## config.mk

```make
export PLATFORM = asap7
export DESIGN_NAME = usb_frame_packer
export DESIGN_NICKNAME = d
export VERILOG_FILES = /design/src/rtl/usb_frame_pkg.sv /design/src/rtl/usb_byte_slot.sv /design/src/rtl/usb_frame_packer.sv
export SDC_FILE = /design/constraint.sdc
export NUM_CORES = 1
export LEC_CHECK = 0
export BUFFER_PORTS_ARGS = -buffer_cell BUFx2_ASAP7_75t_R
export CAP_MARGIN = 30
export CORE_ASPECT_RATIO = 0.5
export CORE_MARGIN = 1
export CORE_UTILIZATION = 53
export CORNER = BC
export CTS_CLUSTER_SIZE = 16
export DETAILED_ROUTE_END_ITERATION = 16
export GPL_TIMING_DRIVEN = 0
export PLACE_DENSITY = 0.78
export SETUP_SLACK_MARGIN = 40.0
export SYNTH_ARGS = -nofsm -noshare
export SYNTH_HDL_FRONTEND = slang
export SYNTH_SLANG_ARGS = --single-unit
```

## constraint.sdc

```tcl
# times in ps, capacitances in fF
create_clock -name CLK -period 210 [get_ports CLK]
set_input_delay 52.5 -clock CLK [delete_from_list [all_inputs] [get_ports CLK]]
set_output_delay 52.5 -clock CLK [all_outputs]
set_load 3 [all_outputs]
```

## src/rtl/usb_frame_pkg.sv

```systemverilog
// Shared types and constants for the USB frame packer: FSM state encoding,
// default sync bytes and the fixed header length.
package usb_frame_pkg;

    typedef enum logic [2:0] {
        ST_IDLE    = 3'd0,
        ST_SYNC0   = 3'd1,
        ST_SYNC1   = 3'd2,
        ST_CNT_HI  = 3'd3,
        ST_CNT_LO  = 3'd4,
        ST_PAYLOAD = 3'd5,
        ST_CSUM    = 3'd6
    } state_t;

    localparam logic [7:0] SYNC0_DEFAULT = 8'hA5;
    localparam logic [7:0] SYNC1_DEFAULT = 8'h5A;

    // Sync bytes plus the big-endian 16-bit frame counter.
    localparam int unsigned HDR_BYTES = 4;

endpackage

```

## src/rtl/usb_byte_slot.sv

```systemverilog
// Single-entry registered output stage. A byte is accepted only while the
// slot is free; valid drops only when the consumer reads with nothing new loaded.
module usb_byte_slot (
    input  logic       CLK,
    input  logic       rstn,
    input  logic       load_i,
    input  logic [7:0] data_i,
    input  logic       out_rd_i,
    output logic       out_valid_o,
    output logic [7:0] out_data_o,
    output logic       slot_free_o
);

    logic       valid_q, valid_d;
    logic [7:0] data_q, data_d;

    assign slot_free_o = !valid_q || out_rd_i;

    always_comb begin
        valid_d = valid_q;
        data_d  = data_q;
        if (load_i && slot_free_o) begin
            valid_d = 1'b1;
            data_d  = data_i;
        end else if (out_rd_i) begin
            valid_d = 1'b0;
        end
    end

    always_ff @(posedge CLK or negedge rstn) begin
        if (!rstn) begin
            valid_q <= 1'b0;
            data_q  <= 8'h00;
        end else begin
            valid_q <= valid_d;
            data_q  <= data_d;
        end
    end

    assign out_valid_o = valid_q;
    assign out_data_o  = data_q;

endmodule

```

## src/rtl/usb_frame_packer.sv

```systemverilog
// Frames FFT result bytes for the FTDI writer: two sync bytes, a 16-bit frame
// counter, FRAME_BYTES payload bytes and an optional XOR checksum.
module usb_frame_packer
    import usb_frame_pkg::*;
#(
    parameter int unsigned FRAME_BYTES = 4096,
    parameter logic [7:0]  SYNC0       = SYNC0_DEFAULT,
    parameter logic [7:0]  SYNC1       = SYNC1_DEFAULT,
    parameter bit          CSUM_EN     = 1'b1
) (
    input  logic        CLK,
    input  logic        rstn,
    input  logic        enable,
    input  logic [7:0]  in_data,
    input  logic        in_valid,
    output logic        in_rd,
    output logic [7:0]  out_data,
    output logic        out_valid,
    input  logic        out_rd,
    output logic        busy,
    output logic [15:0] frame_cnt
);

    localparam int unsigned IW = $clog2(FRAME_BYTES + 1);
    localparam logic [IW-1:0] LAST_IDX = IW'(FRAME_BYTES - 1);

    state_t        state_q, state_d;
    logic [15:0]   cnt_q, cnt_d;
    logic [7:0]    csum_q, csum_d;
    logic [IW-1:0] idx_q, idx_d;

    logic          load;
    logic [7:0]    load_data;
    logic          slot_free;

    usb_byte_slot u_slot (
        .CLK         (CLK),
        .rstn        (rstn),
        .load_i      (load),
        .data_i      (load_data),
        .out_rd_i    (out_rd),
        .out_valid_o (out_valid),
        .out_data_o  (out_data),
        .slot_free_o (slot_free)
    );

    // Every non-idle state advances only on the cycle its byte enters the slot.
    always_comb begin
        state_d   = state_q;
        cnt_d     = cnt_q;
        csum_d    = csum_q;
        idx_d     = idx_q;
        load      = 1'b0;
        load_data = 8'h00;
        in_rd     = 1'b0;
        case (state_q)
            ST_IDLE: begin
                if (enable && in_valid) begin
                    state_d = ST_SYNC0;
                end
            end
            ST_SYNC0: begin
                if (slot_free) begin
                    load      = 1'b1;
                    load_data = SYNC0;
                    state_d   = ST_SYNC1;
                end
            end
            ST_SYNC1: begin
                if (slot_free) begin
                    load      = 1'b1;
                    load_data = SYNC1;
                    state_d   = ST_CNT_HI;
                end
            end
            ST_CNT_HI: begin
                if (slot_free) begin
                    load      = 1'b1;
                    load_data = cnt_q[15:8];
                    csum_d    = cnt_q[15:8];
                    state_d   = ST_CNT_LO;
                end
            end
            ST_CNT_LO: begin
                if (slot_free) begin
                    load      = 1'b1;
                    load_data = cnt_q[7:0];
                    csum_d    = csum_q ^ cnt_q[7:0];
                    idx_d     = '0;
                    state_d   = ST_PAYLOAD;
                end
            end
            ST_PAYLOAD: begin
                if (slot_free && in_valid) begin
                    in_rd     = 1'b1;
                    load      = 1'b1;
                    load_data = in_data;
                    csum_d    = csum_q ^ in_data;
                    idx_d     = idx_q + 1'b1;
                    if (idx_q == LAST_IDX) begin
                        if (CSUM_EN) begin
                            state_d = ST_CSUM;
                        end else begin
                            state_d = ST_IDLE;
                            cnt_d   = cnt_q + 16'd1;
                        end
                    end
                end
            end
            ST_CSUM: begin
                if (!CSUM_EN) begin
                    state_d = ST_IDLE;
                end else if (slot_free) begin
                    load      = 1'b1;
                    load_data = csum_q;
                    state_d   = ST_IDLE;
                    cnt_d     = cnt_q + 16'd1;
                end
            end
            default: begin
                state_d = ST_IDLE;
            end
        endcase
    end

    always_ff @(posedge CLK or negedge rstn) begin
        if (!rstn) begin
            state_q <= ST_IDLE;
            cnt_q   <= 16'h0000;
            csum_q  <= 8'h00;
            idx_q   <= '0;
        end else begin
            state_q <= state_d;
            cnt_q   <= cnt_d;
            csum_q  <= csum_d;
            idx_q   <= idx_d;
        end
    end

    assign busy      = (state_q != ST_IDLE);
    assign frame_cnt = cnt_q;

endmodule
```

## asap7_excerpts/config.mk

```make
# From asap7/config.mk (excerpt)
# The design's config.mk overrides what is set with ?=.
export DONT_USE_CELLS          = *x1p*_ASAP7* *xp*_ASAP7*
export DONT_USE_CELLS          += SDF* ICG*
export MIN_ROUTING_LAYER       ?= M2
export MIN_CLK_ROUTING_LAYER   ?= M4
export MAX_ROUTING_LAYER       ?= M7
```

## asap7_excerpts/tech.lef

```lef
# From asap7/lef/asap7_tech_1x_201209.lef (excerpt)
LAYER M1
  TYPE ROUTING ;
  DIRECTION VERTICAL ;
  PITCH 0.036 ;
  WIDTH 0.018 ;
END M1
LAYER M2
  TYPE ROUTING ;
  DIRECTION HORIZONTAL ;
  WIDTH 0.018 ;
  PITCH 0.045 0.036 ;
END M2
LAYER M3
  TYPE ROUTING ;
  DIRECTION VERTICAL ;
  PITCH 0.036 ;
  WIDTH 0.018 ;
END M3
LAYER M4
  TYPE ROUTING ;
  DIRECTION HORIZONTAL ;
  PITCH 0.048 ;
  WIDTH 0.024 ;
END M4
LAYER M5
  TYPE ROUTING ;
  DIRECTION VERTICAL ;
  PITCH 0.048 ;
  WIDTH 0.024 ;
END M5
LAYER M6
  TYPE ROUTING ;
  DIRECTION HORIZONTAL ;
  PITCH 0.064 ;
  WIDTH 0.032 ;
END M6
LAYER M7
  TYPE ROUTING ;
  DIRECTION VERTICAL ;
  PITCH 0.064 ;
  WIDTH 0.032 ;
  TYPE ROUTING ;
  DIRECTION VERTICAL ;
END M7
# From asap7/lef/asap7sc7p5t_28_R_1x_220121a.lef (excerpt)
SITE asap7sc7p5t
  CLASS CORE ;
  SIZE 0.054 BY 0.270 ;
END asap7sc7p5t
```

## asap7_excerpts/setRC.tcl

```tcl
# From asap7/setRC.tcl (excerpt)
# kohm/um and fF/um, for estimates until the routed wires are extracted.
set_layer_rc -layer M2 -resistance 4.62311E-02 -capacitance 1.84542E-01
set_layer_rc -layer M3 -resistance 3.63251E-02 -capacitance 1.53955E-01
set_layer_rc -layer M4 -resistance 2.03083E-02 -capacitance 1.89434E-01
set_layer_rc -layer M5 -resistance 1.93005E-02 -capacitance 1.71593E-01
set_layer_rc -layer M6 -resistance 1.18619E-02 -capacitance 1.76146E-01
set_layer_rc -layer M7 -resistance 1.25311E-02 -capacitance 1.47030E-01
set_wire_rc -signal -resistance 3.23151E-02 -capacitance 1.73323E-01
set_wire_rc -clock -resistance 5.13971E-02 -capacitance 1.44549E-01
```

## asap7_excerpts/cells.lib

```liberty
/* Excerpt of the cell library that the flow read, with its values unchanged. Cells: for some kinds
   of gate, the type with the most total area after synthesis of the first run. Some cells of the
   worst setup path after synthesis of the first run are included. Some of that path's arcs have
   their delay table, in full. All files have the units and conditions of the first. Other cells,
   attributes and tables are omitted. */
/* asap7/lib/NLDM/asap7sc7p5t_INVBUF_RVT_FF_nldm_220122.lib.gz */
library (asap7sc7p5t_INVBUF_RVT_FF_nldm_211120) {
  delay_model : table_lookup;
  capacitive_load_unit (1,ff);
  leakage_power_unit : "1pW";
  time_unit : "1ps";
  voltage_unit : "1V";
  nom_temperature : 0;
  nom_voltage : 0.77;
  operating_conditions (PVT_0P77V_0C) {
    process : 1;
    temperature : 0;
    voltage : 0.77;
  }
  cell (INVx1_ASAP7_75t_R) {
    area : 0.04374;
    leakage_power () {
      value : 32.6162;
    }
    pin (Y) {
      direction : output;
      function : "!A";
      max_capacitance : 46.08;
    }
    pin (A) {
      direction : input;
      capacitance : 0.683716;
    }
  }
}
/* asap7/lib/NLDM/asap7sc7p5t_OA_RVT_FF_nldm_211120.lib.gz */
library (asap7sc7p5t_OA_RVT_FF_nldm_211120) {
  cell (OAI21x1_ASAP7_75t_R) {
    area : 0.11664;
    leakage_power () {
      value : 91.5746;
    }
    pin (Y) {
      direction : output;
      function : "(!A1 * !A2) + (!B)";
      max_capacitance : 46.08;
    }
    pin (A1) {
      direction : input;
      capacitance : 1.23921;
    }
    pin (A2) {
      direction : input;
      capacitance : 1.07892;
    }
    pin (B) {
      direction : input;
      capacitance : 1.37889;
    }
  }
}
/* asap7/lib/NLDM/asap7sc7p5t_SIMPLE_RVT_FF_nldm_211120.lib.gz */
library (asap7sc7p5t_SIMPLE_RVT_FF_nldm_250407) {
  lu_table_template (delay_template_7x7) {
    variable_1 : input_net_transition;
    variable_2 : total_output_net_capacitance;
  }
  cell (AND2x2_ASAP7_75t_R) {
    area : 0.08748;
    pin (Y) {
      direction : output;
      function : "(A * B)";
      max_capacitance : 92.16;
      timing () {
        related_pin : "B";
        timing_sense : positive_unate;
        timing_type : combinational;
        cell_rise (delay_template_7x7) {
          index_1 ("5, 10, 20, 40, 80, 160, 320");
          index_2 ("1.44, 2.88, 5.76, 11.52, 23.04, 46.08, 92.16");
          values ( \
            "14.5526, 17.064, 21.3821, 29.3052, 44.6323, 75.0805, 135.871", \
            "16.0074, 18.5079, 22.8394, 30.7643, 46.0984, 76.553, 137.348", \
            "18.674, 21.1732, 25.5252, 33.439, 48.7714, 79.2408, 140.036", \
            "22.2, 24.7497, 29.1523, 37.1895, 52.5519, 83.0027, 143.811", \
            "26.787, 29.3834, 33.8191, 41.8233, 57.2419, 87.7866, 148.593", \
            "32.2677, 35.0826, 39.6322, 47.6557, 62.9111, 93.4601, 154.605", \
            "38.3376, 41.5458, 46.4652, 54.6509, 69.957, 100.328, 161.188" \
          );
        }
      }
    }
    pin (A) {
      direction : input;
      capacitance : 0.565527;
    }
    pin (B) {
      direction : input;
      capacitance : 0.577011;
    }
  }
  cell (OR4x1_ASAP7_75t_R) {
    area : 0.10206;
    cell_leakage_power : 68.2901;
    leakage_power () {
      value : 68.2901;
    }
    pin (Y) {
      direction : output;
      function : "(A) + (B) + (C) + (D)";
      max_capacitance : 46.08;
    }
    pin (A) {
      direction : input;
      capacitance : 0.65693;
    }
    pin (B) {
      direction : input;
      capacitance : 0.613645;
    }
    pin (C) {
      direction : input;
      capacitance : 0.612334;
    }
    pin (D) {
      direction : input;
      capacitance : 0.630443;
    }
  }
  cell (XOR2x2_ASAP7_75t_R) {
    area : 0.16038;
    pin (Y) {
      direction : output;
      function : "(A * !B) + (!A * B)";
      max_capacitance : 92.16;
      timing () {
        related_pin : "B";
        timing_sense : non_unate;
        timing_type : combinational;
        cell_rise (delay_template_7x7) {
          index_1 ("5, 10, 20, 40, 80, 160, 320");
          index_2 ("1.44, 2.88, 5.76, 11.52, 23.04, 46.08, 92.16");
          values ( \
            "23.7563, 26.3745, 30.8549, 38.8895, 54.2573, 84.6917, 145.422", \
            "25.3921, 28.0178, 32.4869, 40.5247, 55.8974, 86.3347, 147.082", \
            "28.3523, 30.9757, 35.4471, 43.4804, 58.8523, 89.293, 150.045", \
            "32.7811, 35.3928, 39.8584, 47.8967, 63.2699, 93.7107, 154.458", \
            "39.2371, 41.8523, 46.3264, 54.3679, 69.7531, 100.177, 160.907", \
            "48.7828, 51.403, 55.8866, 63.9474, 79.327, 109.777, 170.522", \
            "63.5591, 66.2051, 70.6985, 78.7952, 94.2042, 124.651, 185.44" \
          );
        }
      }
    }
    pin (A) {
      direction : input;
      capacitance : 0.995826;
    }
    pin (B) {
      direction : input;
      capacitance : 1.08174;
    }
  }
}
/* asap7/lib/NLDM/asap7sc7p5t_SEQ_RVT_FF_nldm_220123.lib */
library (asap7sc7p5t_SEQ_RVT_FF_nldm_220123) {
  cell (DFFASRHQNx1_ASAP7_75t_R) {
    area : 0.37908;
    leakage_power () {
      value : 190.671;
    }
    pin (QN) {
      direction : output;
      function : "IQN";
      max_capacitance : 46.08;
    }
    pin (CLK) {
      direction : input;
      capacitance : 0.503152;
    }
    pin (D) {
      direction : input;
      capacitance : 0.623429;
    }
    pin (RESETN) {
      direction : input;
      capacitance : 0.802909;
    }
    pin (SETN) {
      direction : input;
      capacitance : 1.16446;
    }
    ff (IQN,IQNN) {
      clear : "!SETN";
      clocked_on : "CLK";
      next_state : "!D";
      preset : "!RESETN";
    }
  }
}
```

# Yosys cells after proc, flatten, opt, wreduce, memory -nomap -nowiden
# Cells that the tools add are included.
[word_totals] reg_bits=49 inputBits=13
[classes] addsub=2 n_eq_ne=15 mux=29 bitwise_logic=2 n_reduce_logical=15
[ops] operator="$mux W8" count=8
[ops] operator="$pmux W8 S6" count=1
[ops] operator="$mux W13" count=2
[ops] operator="$pmux W13 S2" count=1
[ops] operator="$mux W3" count=8
[ops] operator="$pmux W8 S3" count=1
[ops] operator="$pmux W3 S7" count=1
[ops] operator="$add A16 B1 Y16 const B" count=1
[ops] operator="$ne A2 B2 Y1 const B" count=8
[ops] operator="$xor A8 B8 Y8" count=2
[ops] operator="$add A13 B1 Y13 const B" count=1
[ops] operator="$eq A13 B12 Y1 const B" count=1
[ops] operator="$eq A3 B3 Y1 const B" count=3
[ops] operator="$reduce_and A8 Y1" count=1
[ops] operator="$mux W7" count=1
[ops] operator="$eq A3 B2 Y1 const B" count=2
[ops] operator="$reduce_bool A3 Y1" count=2
[ops] operator="$mux W1" count=5
[ops] operator="$reduce_or A5 Y1" count=1
[ops] operator="$reduce_and A4 Y1" count=1
[ops] operator="$reduce_bool A2 Y1" count=2
[ops] operator="$eq A3 B1 Y1 const B" count=1
[ops] operator="$logic_and A1 B1 Y1" count=3
[ops] operator="$logic_not A3 Y1" count=1
[ops] operator="other kinds (5)" count=5

# Depth between registers and ports, before layout
# Gate-level depths: netlist of the first run.
[depth] depth_word=7 mapped_depth=8

# By module
# Synthesis of the first run repeated with hierarchy kept, for this count alone.
[unflattened] hier_cells=313 hier_area_um2=44.644
[by_module_without_submodules] mod="usb_frame_packer" instances=1 cells_each=271 area_each_um2=38.302 seq_area_each_um2=15.163
[by_module_without_submodules] mod="usb_byte_slot" instances=1 cells_each=42 area_each_um2=6.342 seq_area_each_um2=3.412

# Worst setup path after synthesis of the first run
# No wires, ideal clock.
[synth_timing] kind="reg-to-reg" start="register state_q[1]" end="register idx_q[6]" setup_time_ps=14.6 t_arrival_ps=205.3 slack_ps=-10.0 stages_incl_launch_ff=7 path_buffers=1 period_less_slack_ps=220.0 path_cell_list="DFFASRHQNx1 -> INVx1 -> BUFx2 -> OR4x1 -> OR4x1 -> XOR2x2 -> AND2x2"
[synth_between] elab_chain_len=3
[synth_rtl] element="start: declaration" line_no="usb_frame_packer.sv:27" text="state_t state_q, state_d;"
[synth_rtl] element="start signal: assignment" line_no="usb_frame_packer.sv:133" text="state_q <= state_d;"
[synth_rtl] element="$eq A3 B3 Y1" line_no="usb_frame_packer.sv:56" text="case (state_q)"
[synth_rtl] element="$ne A2 B2 Y1 (no source line) / $reduce_bool A2 Y1 (equally long branches)"
[synth_rtl] element="$reduce_and A3 Y1 (no source line)"
[synth_rtl] element="end signal: assignment" line_no="usb_frame_packer.sv:136" text="idx_q <= idx_d;"
[synth_rtl] element="end: declaration" line_no="usb_frame_packer.sv:30" text="logic [IW-1:0] idx_q, idx_d;"
# Parallel ways exist; a longest one is shown, timed or not.
# A chain may end at the register's enable or synchronous reset.

# Worst setup path after layout of the first run
[layout_timing] start="register u_slot.valid_q (netlist: u_slot.out_valid_o)" end="output in_rd"
[layout_between] elab_chain_len=5
[layout_rtl] element="start: declaration" line_no="usb_byte_slot.sv:14" text="logic valid_q, valid_d;"
[layout_rtl] element="start signal: assignment" line_no="usb_byte_slot.sv:35" text="valid_q <= valid_d;"
[layout_rtl] element="$logic_not A1 Y1" line_no="usb_byte_slot.sv:17" text="assign slot_free_o = !valid_q || out_rd_i;"
[layout_rtl] element="$logic_or A1 B1 Y1" line_no="usb_byte_slot.sv:17"
[layout_rtl] element="$logic_and A1 B1 Y1" line_no="usb_frame_packer.sv:94" text="if (slot_free && in_valid) begin"
[layout_rtl] element="$mux W1" line_no="usb_frame_packer.sv:94"
[layout_rtl] element="$mux W1" line_no="usb_frame_packer.sv:56"
[layout_rtl] element="end: declaration" line_no="usb_frame_packer.sv:16" text="output logic in_rd,"
# Every way passes these cells.

# Cells and area after synthesis of the first run, for the excerpt's cell types
[synth_cells_by_type] lib_cell="DFFASRHQNx1" count=49 area_um2=18.575
[synth_cells_by_type] lib_cell="OR4x1" count=21 area_um2=2.143
[synth_cells_by_type] lib_cell="OAI21x1" count=17 area_um2=1.983
[synth_cells_by_type] lib_cell="INVx1" count=41 area_um2=1.793
[synth_cells_by_type] lib_cell="AND2x2" count=9 area_um2=0.787
[synth_cells_by_type] lib_cell="XOR2x2" count=4 area_um2=0.642
[synth_cells_by_type] lib_cell="other types (30)" count=163 area_um2=17.642
[synth_cells_by_type] lib_cell="all cells" count=304 area_um2=43.565

# Slew, load and delay along the worst setup path after synthesis of the first run
# No wires, ideal clock.
[synth_path_start] kind="reg-to-reg" launch_clock_arrival_ps=0.0
[synth_arcs] lib_cell="DFFASRHQNx1" arc="CLK->QN" edges="rise->rise" input_slew_ps=0.0 output_load_fF=4.55 arc_delay_ps=50.4
[synth_arcs] lib_cell="INVx1" arc="A->Y" edges="rise->fall" input_slew_ps=36.9 output_load_fF=2.37 arc_delay_ps=16.1
[synth_arcs] lib_cell="BUFx2" arc="A->Y" edges="fall->fall" input_slew_ps=19.9 output_load_fF=6.09 arc_delay_ps=24.5
[synth_arcs] lib_cell="OR4x1" arc="A->Y" edges="fall->fall" input_slew_ps=18.2 output_load_fF=5.50 arc_delay_ps=39.8
[synth_arcs] lib_cell="OR4x1" arc="C->Y" edges="fall->fall" input_slew_ps=33.1 output_load_fF=2.15 arc_delay_ps=34.9
[synth_arcs] lib_cell="XOR2x2" arc="B->Y" edges="fall->rise" input_slew_ps=17.5 output_load_fF=0.58 arc_delay_ps=26.0
[synth_arcs] lib_cell="AND2x2" arc="B->Y" edges="rise->rise" input_slew_ps=6.7 output_load_fF=0.62 arc_delay_ps=13.6
[synth_capture] t_arrival_ps=205.3 t_required_ps=195.4 slack_ps=-10.0

==> metrics.txt, run 1 <==
insertion delay to the later sink of the worst-skew pair=45 ps; pwr dens=37900 nW/µm²; final wirelength=1250 µm; r2r startpoint=u_slot.out_valid_o; hpwl dp=694 µm; Post-Syn Area=43.6 µm²; largest net degree at the start of global routing=50; CTS Sinks=49; core area=79.1 µm²; Worst R2R End=frame_cnt[13]; CTS root buf=BUFx4; Worst Path Max Fanout=2; final total power=2.46 mW; IO Pins=40; Final Skew=3.63 ps; final worst-path cycle share=108%; Adder-Cell Fraction of Synth Area=0%; Setup-failing EPs final=16; Final Util=82.1%; Simple-Gate Fraction of Synth Area=20.4%; commonest non-fill, non-tap cell in the layout=BUFx3; Synth cell types=36; die area=125 µm²; post-synthesis sequential area ratio=42.6%; H-tree levels=2; Syn Inst Count=304; Final WS setup=-17.5 ps; placed cells=437; RD Place Congestion=0.558; PortBufs=39; syn_area_per_cell=0.143 µm²; Slew HR=49.0%; register bit total from synthesis=49; Post-DP Area=50.8 µm²; top-area cell type share of the netlist area=42.6%; GR Overflow Total=0; M3 WL=637 µm; drt initial violations=113; Setup TNS=-57.4 ps; Vias/cell=7.31; first-pass detailed-route iteration total=4; M2 WL=399 µm; crit path capture=in_rd; largest family of logic cells by synthesized area=compound AO/OA/AOI/OAI gates; Hold WC Path Type=input port to async pin; nets@finish=523; CTS tree=built; clock buffer depth=2; status=finished, violations left; routed wl M4=163 µm; Finished Layout Cells=556; CP required=158 ps; gr usage total=11.1%; XOR/XNOR share of the synthesized area=6.02%; Max Fclk=4.40 GHz; minimum clock period=228 ps; Post-route DRC=0; Worst setup EP type=output pin; total CTS buffers=5; VDD IR-drop max=16.0 mV; Pins Over Slew Limit=0; RSZ-0062 raised after global routing=yes; MaxCap Viol Count=0; Worst Tran Pin Value=163 ps; failing checks=setup timing; via count=4063; Synth area leaders=DFFASRHQNx1 (43%), OR4x1 (4.9%), OAI21x1 (4.6%), INVx1 (4.1%), NOR2x1 (3.0%); die width=14.8 µm; Area growth syn-to-layout=49.2%; Crit path arrival time=175 ps; leakage=40.9 nW; share of cells above drive strength 1=51.0%; design area=65.0 µm²; ANT nets after route=0; Std-Cell Rows=23; critical path class=flip-flop to output pin; Critical Path Source=u_slot.out_valid_o; first-pass GRT wire length=1740 µm; reg2reg setup slack=-5 ps; compound-gate portion of the synthesized area=23.3%; clk slew on worst S/H paths=21 ps; CP Launch Type=flip-flop; die height=8.41 µm; commonest cells after routing, fill and taps aside=BUFx3 (109), DFFASRHQNx1 (49), TIEHIx1 (49); Antenna Cells=0; wire per inst=2.24 µm; final hold vios=0; worst r2r path cells=7; cell taking the most area after synthesis=DFFASRHQNx1; Ys Warns=1; vias in the first global route=3470; Initial Utilization=55.0%
==> cell type report <==
class | instances | area [µm²]
buffer | 17 | 2.36
clock buffer | 6 | 0.685
clock inverter | 1 | 0.0875
fill | 322 | 14.1
inverter | 43 | 2.35
multi-input combinational | 194 | 22.2
sequential | 49 | 18.6
tap | 46 | 1.34
tie | 49 | 2.14
timing repair buffer | 151 | 15.3
==> worst min-delay path by stage <==
stage                                    start                    to  slack [ps]  depth (start not counted)
after floorplan                           rstn             csum_q[0]          36                          0
after global placement    u_slot.out_data_o[5]  u_slot.out_data_o[5]          39                          1
after detailed placement  u_slot.out_data_o[5]  u_slot.out_data_o[5]          40                          1
after CTS                           in_data[4]  u_slot.out_data_o[4]          36                          4
after global routing                in_data[4]  u_slot.out_data_o[4]          36                          4
final                                     rstn         frame_cnt[13]          36                          1
==> synthesized netlist by cell type <==
cell and count:
OA211x2 5, AND5x1 1, OAI21x1 17, INVx5 1, AND3x1 6, XNOR2x2 8
BUFx3 1, OR4x1 21, TIEHIx1 1, INVx2 1, OAI22x1 1, BUFx6f 1
NOR2x1 15, AO21x1 14, OA21x2 12, AO221x1 1, INVx1 41, AND2x2 9
AO22x1 8, AO32x1 2, AOI211x1 1, BUFx2 15, AND4x1 7, NAND2x1 9
AOI22x1 8, XOR2x2 4, XNOR2x1 4, OR3x1 8, OR3x4 2, OR5x1 5
OA22x2 2, OR4x2 3, OR2x2 7, OA222x2 5, DFFASRHQNx1 49, AOI21x1 9
==> per-stage QoR <==
| stage | setup WS [ps] | hold WS, ps |
|---|---|---|
| 2_1_floorplan | -2.61 | 35.6 |
| 3_3_place_gp | -21.3 | 39.3 |
| 3_5_place_dp | -22.1 | 40.0 |
| 4_1_cts | -18.6 | 36.2 |
| 5_1_grt | -22.7 | 36.0 |
| 6_report | -17.5 | 36.1 |
==> flip-flops by register name (all words and copies together) (netlist names) <==
signal / flops
frame_cnt: 16
csum_q: 8
idx_q: 13
u_slot.out_valid_o: 1
u_slot.out_data_o: 8
state_q: 3
==> cell families after synthesis <==
group,count (synthesis)
compound gates,85
buf+inv,60
simple gates,93
flops,49
xor+xnor,16
other cells,1
==> critical path, cell delays in order (launching register included) <==
cell and delay, ps:
DFFASRHQNx1 51, NOR2x2 10, OR5x1 36, BUFx6f 16, INVx6 5, BUFx6f 11
==> layer usage <==
| metal | GRT usage (%) | share of wire (%) |
|---|---|---|
| M5 | 2.78 | 3.8 |
| M4 | 2.95 | 13 |
| M3 | 22.9 | 51 |
| M2 | 25.2 | 32 |
| M7 | 0 | 0 |
| M6 | 0 | 0 |
==> report_power, final <==
| part | internal (mW) | switching (mW) |
|---|---|---|
| clock | 0.0821 | 0.120 |
| combinational | 0.888 | 0.749 |
| sequential | 0.514 | 0.110 |
| total | 1.48 | 0.979 |
==> repair_timing <==
action / in CTS / in global routing
resized for setup: 86 / 24
hold buffers: 0 / 0
setup endpoints to repair: 71 / 75
cloned: 1 / 1
setup buffers: 81 / 29
pin swaps: 39 / 24
(Power assumes the default switching activity.)
==> run 2, diff against run 1 <==
--- a/config.mk
+++ b/config.mk
@@ -9,12 +9,12 @@
 export CAP_MARGIN = 30
 export CORE_ASPECT_RATIO = 0.5
 export CORE_MARGIN = 1
-export CORE_UTILIZATION = 53
+export CORE_UTILIZATION = 35
 export CORNER = BC
 export CTS_CLUSTER_SIZE = 16
 export DETAILED_ROUTE_END_ITERATION = 16
 export GPL_TIMING_DRIVEN = 0
-export PLACE_DENSITY = 0.78
+export PLACE_DENSITY = 0.56
 export SETUP_SLACK_MARGIN = 40.0
 export SYNTH_ARGS = -nofsm -noshare
 export SYNTH_HDL_FRONTEND = slang
==> run 2 against run 1 <==
The run still ends with setup timing unresolved; wire length fell by 3.8%; first-iteration DRC count shrank 58%; count of clock-buffer cells in the layout increased by 1; highest routed layer unchanged; final cell count did not move.
==> metrics.txt, run 2 (synthesized netlist as in run 1, its figures left out) <==
minimum clock period=230 ps (was 228 ps); die area=176 µm² (was 125 µm²); PortBufs=39 (unchanged); MaxCap Viol Count=0 (unchanged); Worst R2R End=frame_cnt[13] (unchanged); Final WS setup=-20.1 ps (was -17.5 ps); max reg flops=16 (unchanged); max incr delay on CP=52 ps (was 51 ps); first-pass GRT wire length=1850 µm (was 1740 µm); Worst Tran Pin Value=169 ps (was 163 ps); Worst Path Max Fanout=2 (unchanged); Post-route DRC=0 (unchanged); CP Launch Type=flip-flop (unchanged); clock buffer depth=2 (unchanged); Setup TNS=-160 ps (was -57.4 ps); clk slew on worst S/H paths=24 ps (was 21 ps); largest net degree at the start of global routing=50 (unchanged); r2r startpoint=u_slot.out_valid_o (unchanged); Critical Path Source=u_slot.out_valid_o (unchanged); wire per inst=2.16 µm (was 2.24 µm); die width=17.8 µm (was 14.8 µm); GR Overflow Total=0 (unchanged); Hold WC Path Type=input port to flip-flop (was input port to async pin); reg2reg setup slack=-12 ps (was -5 ps); share of cells above drive strength 1=51.0% (about the same); leakage=40.0 nW (was 40.9 nW); nets@finish=512 (was 523); pwr dens=37300 nW/µm² (was 37900 nW/µm²); commonest cells after routing, fill and taps aside=BUFx3 (94), DFFASRHQNx1 (49), TIEHIx1 (49) (was BUFx3 (109), DFFASRHQNx1 (49), TIEHIx1 (49)); Final Skew=3.66 ps (was 3.63 ps); final total power=2.39 mW (was 2.46 mW); IO Pins=40 (unchanged); crit path capture=in_rd (unchanged); core area=119 µm² (was 79.1 µm²); ANT nets after route=0 (unchanged); Crit path max-delay family=flip-flops (unchanged); critical path class=flip-flop to output pin (unchanged); commonest non-fill, non-tap cell in the layout=BUFx3 (unchanged); CTS tree=built (unchanged); failing checks=setup timing (unchanged); gr usage total=8.23% (was 11.1%); Worst setup EP type=output pin (unchanged); Setup-failing EPs final=25 (was 16); drt initial violations=48 (was 113); CTS Sinks=49 (unchanged); Std-Cell Rows=28 (was 23); Slew HR=47.2% (was 49.0%); Final Util=54.0% (was 82.1%); H-tree levels=2 (unchanged); Crit path arrival time=178 ps (was 175 ps); Max Fclk=4.35 GHz (was 4.40 GHz); Antenna Cells=0 (unchanged); Worst path slowest cell=DFFASRHQNx1 (unchanged); RD Place Congestion=0.568 (was 0.558); CTS root buf=BUFx4 (unchanged); final hold vios=0 (unchanged); Post-CTS Hold Fix Bufs=0 (unchanged); RSZ-0062 raised after global routing=yes (unchanged); Area growth syn-to-layout=47.3% (was 49.2%); first-pass detailed-route iteration total=4 (unchanged); hpwl dp=755 µm (was 694 µm); # fillers=621 (was 322); Setup WS pre-CTS=-23.6 ps (was -22.1 ps); Vias/cell=7.01 (was 7.31); final wirelength=1200 µm (was 1250 µm); worst hold slack=34.7 ps (was 36.1 ps); CP Depth=5 (unchanged); final worst-path cycle share=110% (was 108%); Initial Utilization=36.7% (was 55.0%); die height=9.89 µm (was 8.41 µm); total CTS buffers=5 (unchanged); worst r2r path cells=7 (unchanged); status=finished, violations left (unchanged); sequence of cells on the critical path=NOR2x2 -> OR5x1 -> BUFx6f -> INVx6 -> BUFx6f (unchanged); Buffers & Inverters on Critical Path=3 (unchanged); insertion delay to the later sink of the worst-skew pair=45 ps (about the same); CP required=158 ps (about the same); VDD IR-drop max=7.59 mV (was 16.0 mV); Pins Over Slew Limit=0 (unchanged); most numerous cell on the critical path=BUFx6f (unchanged); via count=3897 (was 4063); vias in the first global route=3573 (was 3470)
run 2: cell types whose count changed in the layout (fill, tap and decap cells not counted), sizes merged:
cell,delta
BUF,-10
run 2: repair_timing:
item | CTS | global route
pin swaps | 50 | 25
setup buffers | 82 | 17
setup endpoints to repair | 72 | 76
cloned | 2 | 0
resized for setup | 92 | 20
run 2: final cells by class:
cell class / count / area (µm²) / area share, %
tap: 56 / 1.63 / 2.54
sequential: 49 / 18.6 / 28.9
multi-input combinational: 194 / 22.2 / 34.7
timing repair buffer: 140 / 14.2 / 22.1
tie: 49 / 2.14 / 3.34
inverter: 43 / 2.30 / 3.59
clock buffer: 7 / 0.656 / 1.02
clock inverter: 1 / 0.0875 / 0.136
buffer: 17 / 2.35 / 3.66
run 2: worst min path at each step:
stage / from / endpoint / slack (ps) / depth (start not counted)
floorplan: rstn / csum_q[0] / 36 / 0
global placement: u_slot.out_data_o[4] / u_slot.out_data_o[4] / 39 / 1
detailed placement: u_slot.out_data_o[3] / u_slot.out_data_o[3] / 40 / 1
CTS: in_data[4] / u_slot.out_data_o[4] / 35 / 4
global route: in_data[7] / u_slot.out_data_o[7] / 34 / 4
finish: in_data[7] / u_slot.out_data_o[7] / 35 / 4
run 2: report_power, final:
group	switching, mW	internal (mW)
logic	0.716	0.859
clock network	0.120	0.0728
registers	0.114	0.514
run 2: layer usage:
| layer | wire length (µm) | GRT usage, % | vias to the layer above | part of all wire, % |
|---|---|---|---|---|
| M5 | 29 | 1.75 | 0 | 2.4 |
| M7 | 0 | 0 | - | 0 |
| M1 | - | - | 1413 | - |
| M2 | 480 | 19.9 | 2212 | 40 |
| M6 | 0 | 0 | 0 | 0 |
| M4 | 103 | 2.06 | 35 | 8.6 |
| M3 | 586 | 16.3 | 237 | 49 |
run 2: through the flow:
step,instances,cell area (µm²)
floorplan,352,46.6
global placement,447,51.1
detailed placement,447,51.1
CTS,539,62.1
global route,556,64.2
finish,556,64.2
run 2: worst min-delay path, cell delays in order:
cell,delay [ps]
BUFx2,12
NAND2x1,8
AO32x1,16
INVx1,5
==> run 3, diff against run 2 <==
==> constraint.sdc (replaced) <==
# times in ps, capacitances in fF
create_clock -name CLK -period 180 [get_ports CLK]
set_input_delay 45 -clock CLK [delete_from_list [all_inputs] [get_ports CLK]]
set_output_delay 45 -clock CLK [all_outputs]
set_load 3 [all_outputs]
==> run 3 against run 2 <==
The flow still finishes with violations (setup timing); non-clock buffer count fell by 6; die area did not move; critical path depth rose by 1; clock skew fell by 0.59 ps; flip-flop and latch count did not move; via count fell by 4.3%; first-iteration DRC count rose by 79%; combinational power rose by 15%; critical endpoint is now frame_cnt[6]; highest routed layer unchanged.
==> metrics.txt, run 3 (synthesized netlist as in run 1, its figures left out) <==
Crit path max-delay family=simple AND/OR/NAND/NOR gates (was flip-flops); Final WS setup=-42.4 ps (was -20.1 ps); sequence of cells on the critical path=OR2x2 -> OR5x1 -> BUFx3 -> OR3x4 -> OR3x1 -> XNOR2x2 (was NOR2x2 -> OR5x1 -> BUFx6f -> INVx6 -> BUFx6f); GR Overflow Total=0 (unchanged); # fillers=608 (was 621); Post-route DRC=0 (unchanged); gr usage total=7.90% (was 8.23%); Post-DP Area=51.1 µm² (about the same); die width=17.8 µm (unchanged); failing checks=setup timing (unchanged); Worst path slowest cell=DFFASRHQNx1 (unchanged); M3 WL=552 µm (was 586 µm); CTS root buf=BUFx4 (unchanged); routed wl M4=108 µm (was 103 µm); critical path class=flip-flop to flip-flop (was flip-flop to output pin); Max Fclk=4.50 GHz; CP Launch Type=flip-flop (unchanged); total CTS buffers=5 (unchanged); die area=176 µm² (unchanged); Worst setup EP type=flip-flop (was output pin); Multi-input gate area=22.2 µm² (unchanged); CTS tree=built (unchanged); MaxCap Viol Count=0 (unchanged); Setup-failing EPs final=50 (was 25); H-tree levels=2 (unchanged); Post-CTS Hold Fix Bufs=0 (unchanged); insertion delay to the later sink of the worst-skew pair=44 ps (was 45 ps); vias in the first global route=3415 (was 3573); PortBufs=39 (unchanged); die height=9.89 µm (unchanged); share of cells above drive strength 1=50.2% (was 51.0%); clk slew on worst S/H paths=23 ps (was 24 ps); design area=63.2 µm² (was 64.2 µm²); CP required=212 ps (was 158 ps); Worst Tran Pin Value=166 ps (was 169 ps); pwr dens=43400 nW/µm² (was 37300 nW/µm²); ANT nets after route=0 (unchanged); first-pass GRT wire length=1770 µm (was 1850 µm); Worst Path Max Fanout=6 (was 2); Final Skew=3.06 ps (was 3.66 ps); RSZ-0062 raised after global routing=yes (unchanged); Crit path arrival time=255 ps (was 178 ps); final hold vios=0 (unchanged); drt initial violations=86 (was 48); max reg flops=16 (unchanged); Buffers & Inverters on Critical Path=1 (was 3); IO Pins=40 (unchanged); final worst-path cycle share=124%; hpwl dp=739 µm (was 755 µm); RD Place Congestion=0.561 (was 0.568); first-pass detailed-route iteration total=4 (unchanged); Std-Cell Rows=28 (unchanged); Area growth syn-to-layout=45.1% (was 47.3%); largest net degree at the start of global routing=50 (unchanged); core area=119 µm² (unchanged); VDD IR-drop max=10.1 mV (was 7.59 mV); Slew HR=48.2% (was 47.2%); minimum clock period=222 ps; via count=3731 (was 3897); register area=18.6 µm² (unchanged); M2 WL=456 µm (was 480 µm); Initial Utilization=36.7% (unchanged); max incr delay on CP=53 ps (was 52 ps); Antenna Cells=0 (unchanged); wire per inst=2.09 µm (was 2.16 µm); Hold WC Path Type=input port to flip-flop (unchanged); nets@finish=506 (was 512); status=finished, violations left (unchanged); Vias/cell=6.78 (was 7.01); leakage=38.9 nW (was 40.0 nW); CTS Sinks=49 (unchanged); final wirelength=1150 µm (was 1200 µm); final total power=2.74 mW (was 2.39 mW); commonest non-fill, non-tap cell in the layout=BUFx3 (unchanged); clock buffer depth=2 (unchanged); Pins Over Slew Limit=0 (unchanged); commonest cells after routing, fill and taps aside=BUFx3 (99), DFFASRHQNx1 (49), TIEHIx1 (49) (was BUFx3 (94), DFFASRHQNx1 (49), TIEHIx1 (49))
[run 3: worst min-delay path: stages]
cell     delay [ps]
BUFx2            12
NAND2x1           8
AO32x1           16
INVx1             5
[run 3: what timing repair did]
item,CTS,global route
setup buffers,75,18
gates resized for setup,83,5
pin swaps,47,16
gates cloned,2,0
endpoints found under the setup margin,76,76
[run 3: metrics by stage]
stage	cells	worst slack [ps]	util (%)	hold WS, ps	TNS, ps
after floorplan	352	-32.6	-	28.1	-491
after global placement	447	-48.1	43.1	39.4	-1109
after detailed placement	447	-48.0	43.1	39.8	-1102
after CTS	532	-42.1	51.7	27.7	-1162
after global routing	550	-45.3	53.2	27.6	-1401
final	550	-42.4	53.2	27.5	-1208
[run 3: path summary, 6_finish.rpt]
check | to | startpoint | cells after the start | slack, ps
worst max-delay path | frame_cnt[6] | frame_cnt[0] | 6 | -42
min in group asynchronous | frame_cnt[15] | rstn | 1 | 31
worst min-delay path | u_slot.out_data_o[7] | in_data[7] | 4 | 27
worst max register to register | frame_cnt[6] | frame_cnt[0] | 6 | -42
worst min register to register | csum_q[5] | csum_q[5] | 1 | 42
max in group asynchronous | idx_q[11] | rstn | 1 | 115
[run 3: final cells by class]
type / count / share of cell area, %
Clock inverter: 1 / 0.138
Sequential cell: 49 / 29.4
Buffer: 17 / 3.81
Inverter: 43 / 3.57
Clock buffer: 7 / 1.04
Tap cell: 56 / 2.58
Tie cell: 49 / 3.39
Timing Repair Buffer: 134 / 20.9
Multi-Input combinational cell: 194 / 35.2
[run 3: where the power goes]
group          internal (mW)  total (mW)  switching [mW]
Sequential             0.599       0.721           0.122
Combinational          0.971        1.80           0.831
Clock                 0.0848       0.220           0.136
[run 3: per-layer routing]
metal	global-route usage, %	share of wire [%]	vias up
M2	19.2	40	2081
M6	0	0	0
M4	2.19	9.4	37
M1	-	-	1399
M7	0	0	-
M5	1.97	3.0	0
M3	15.1	48	214
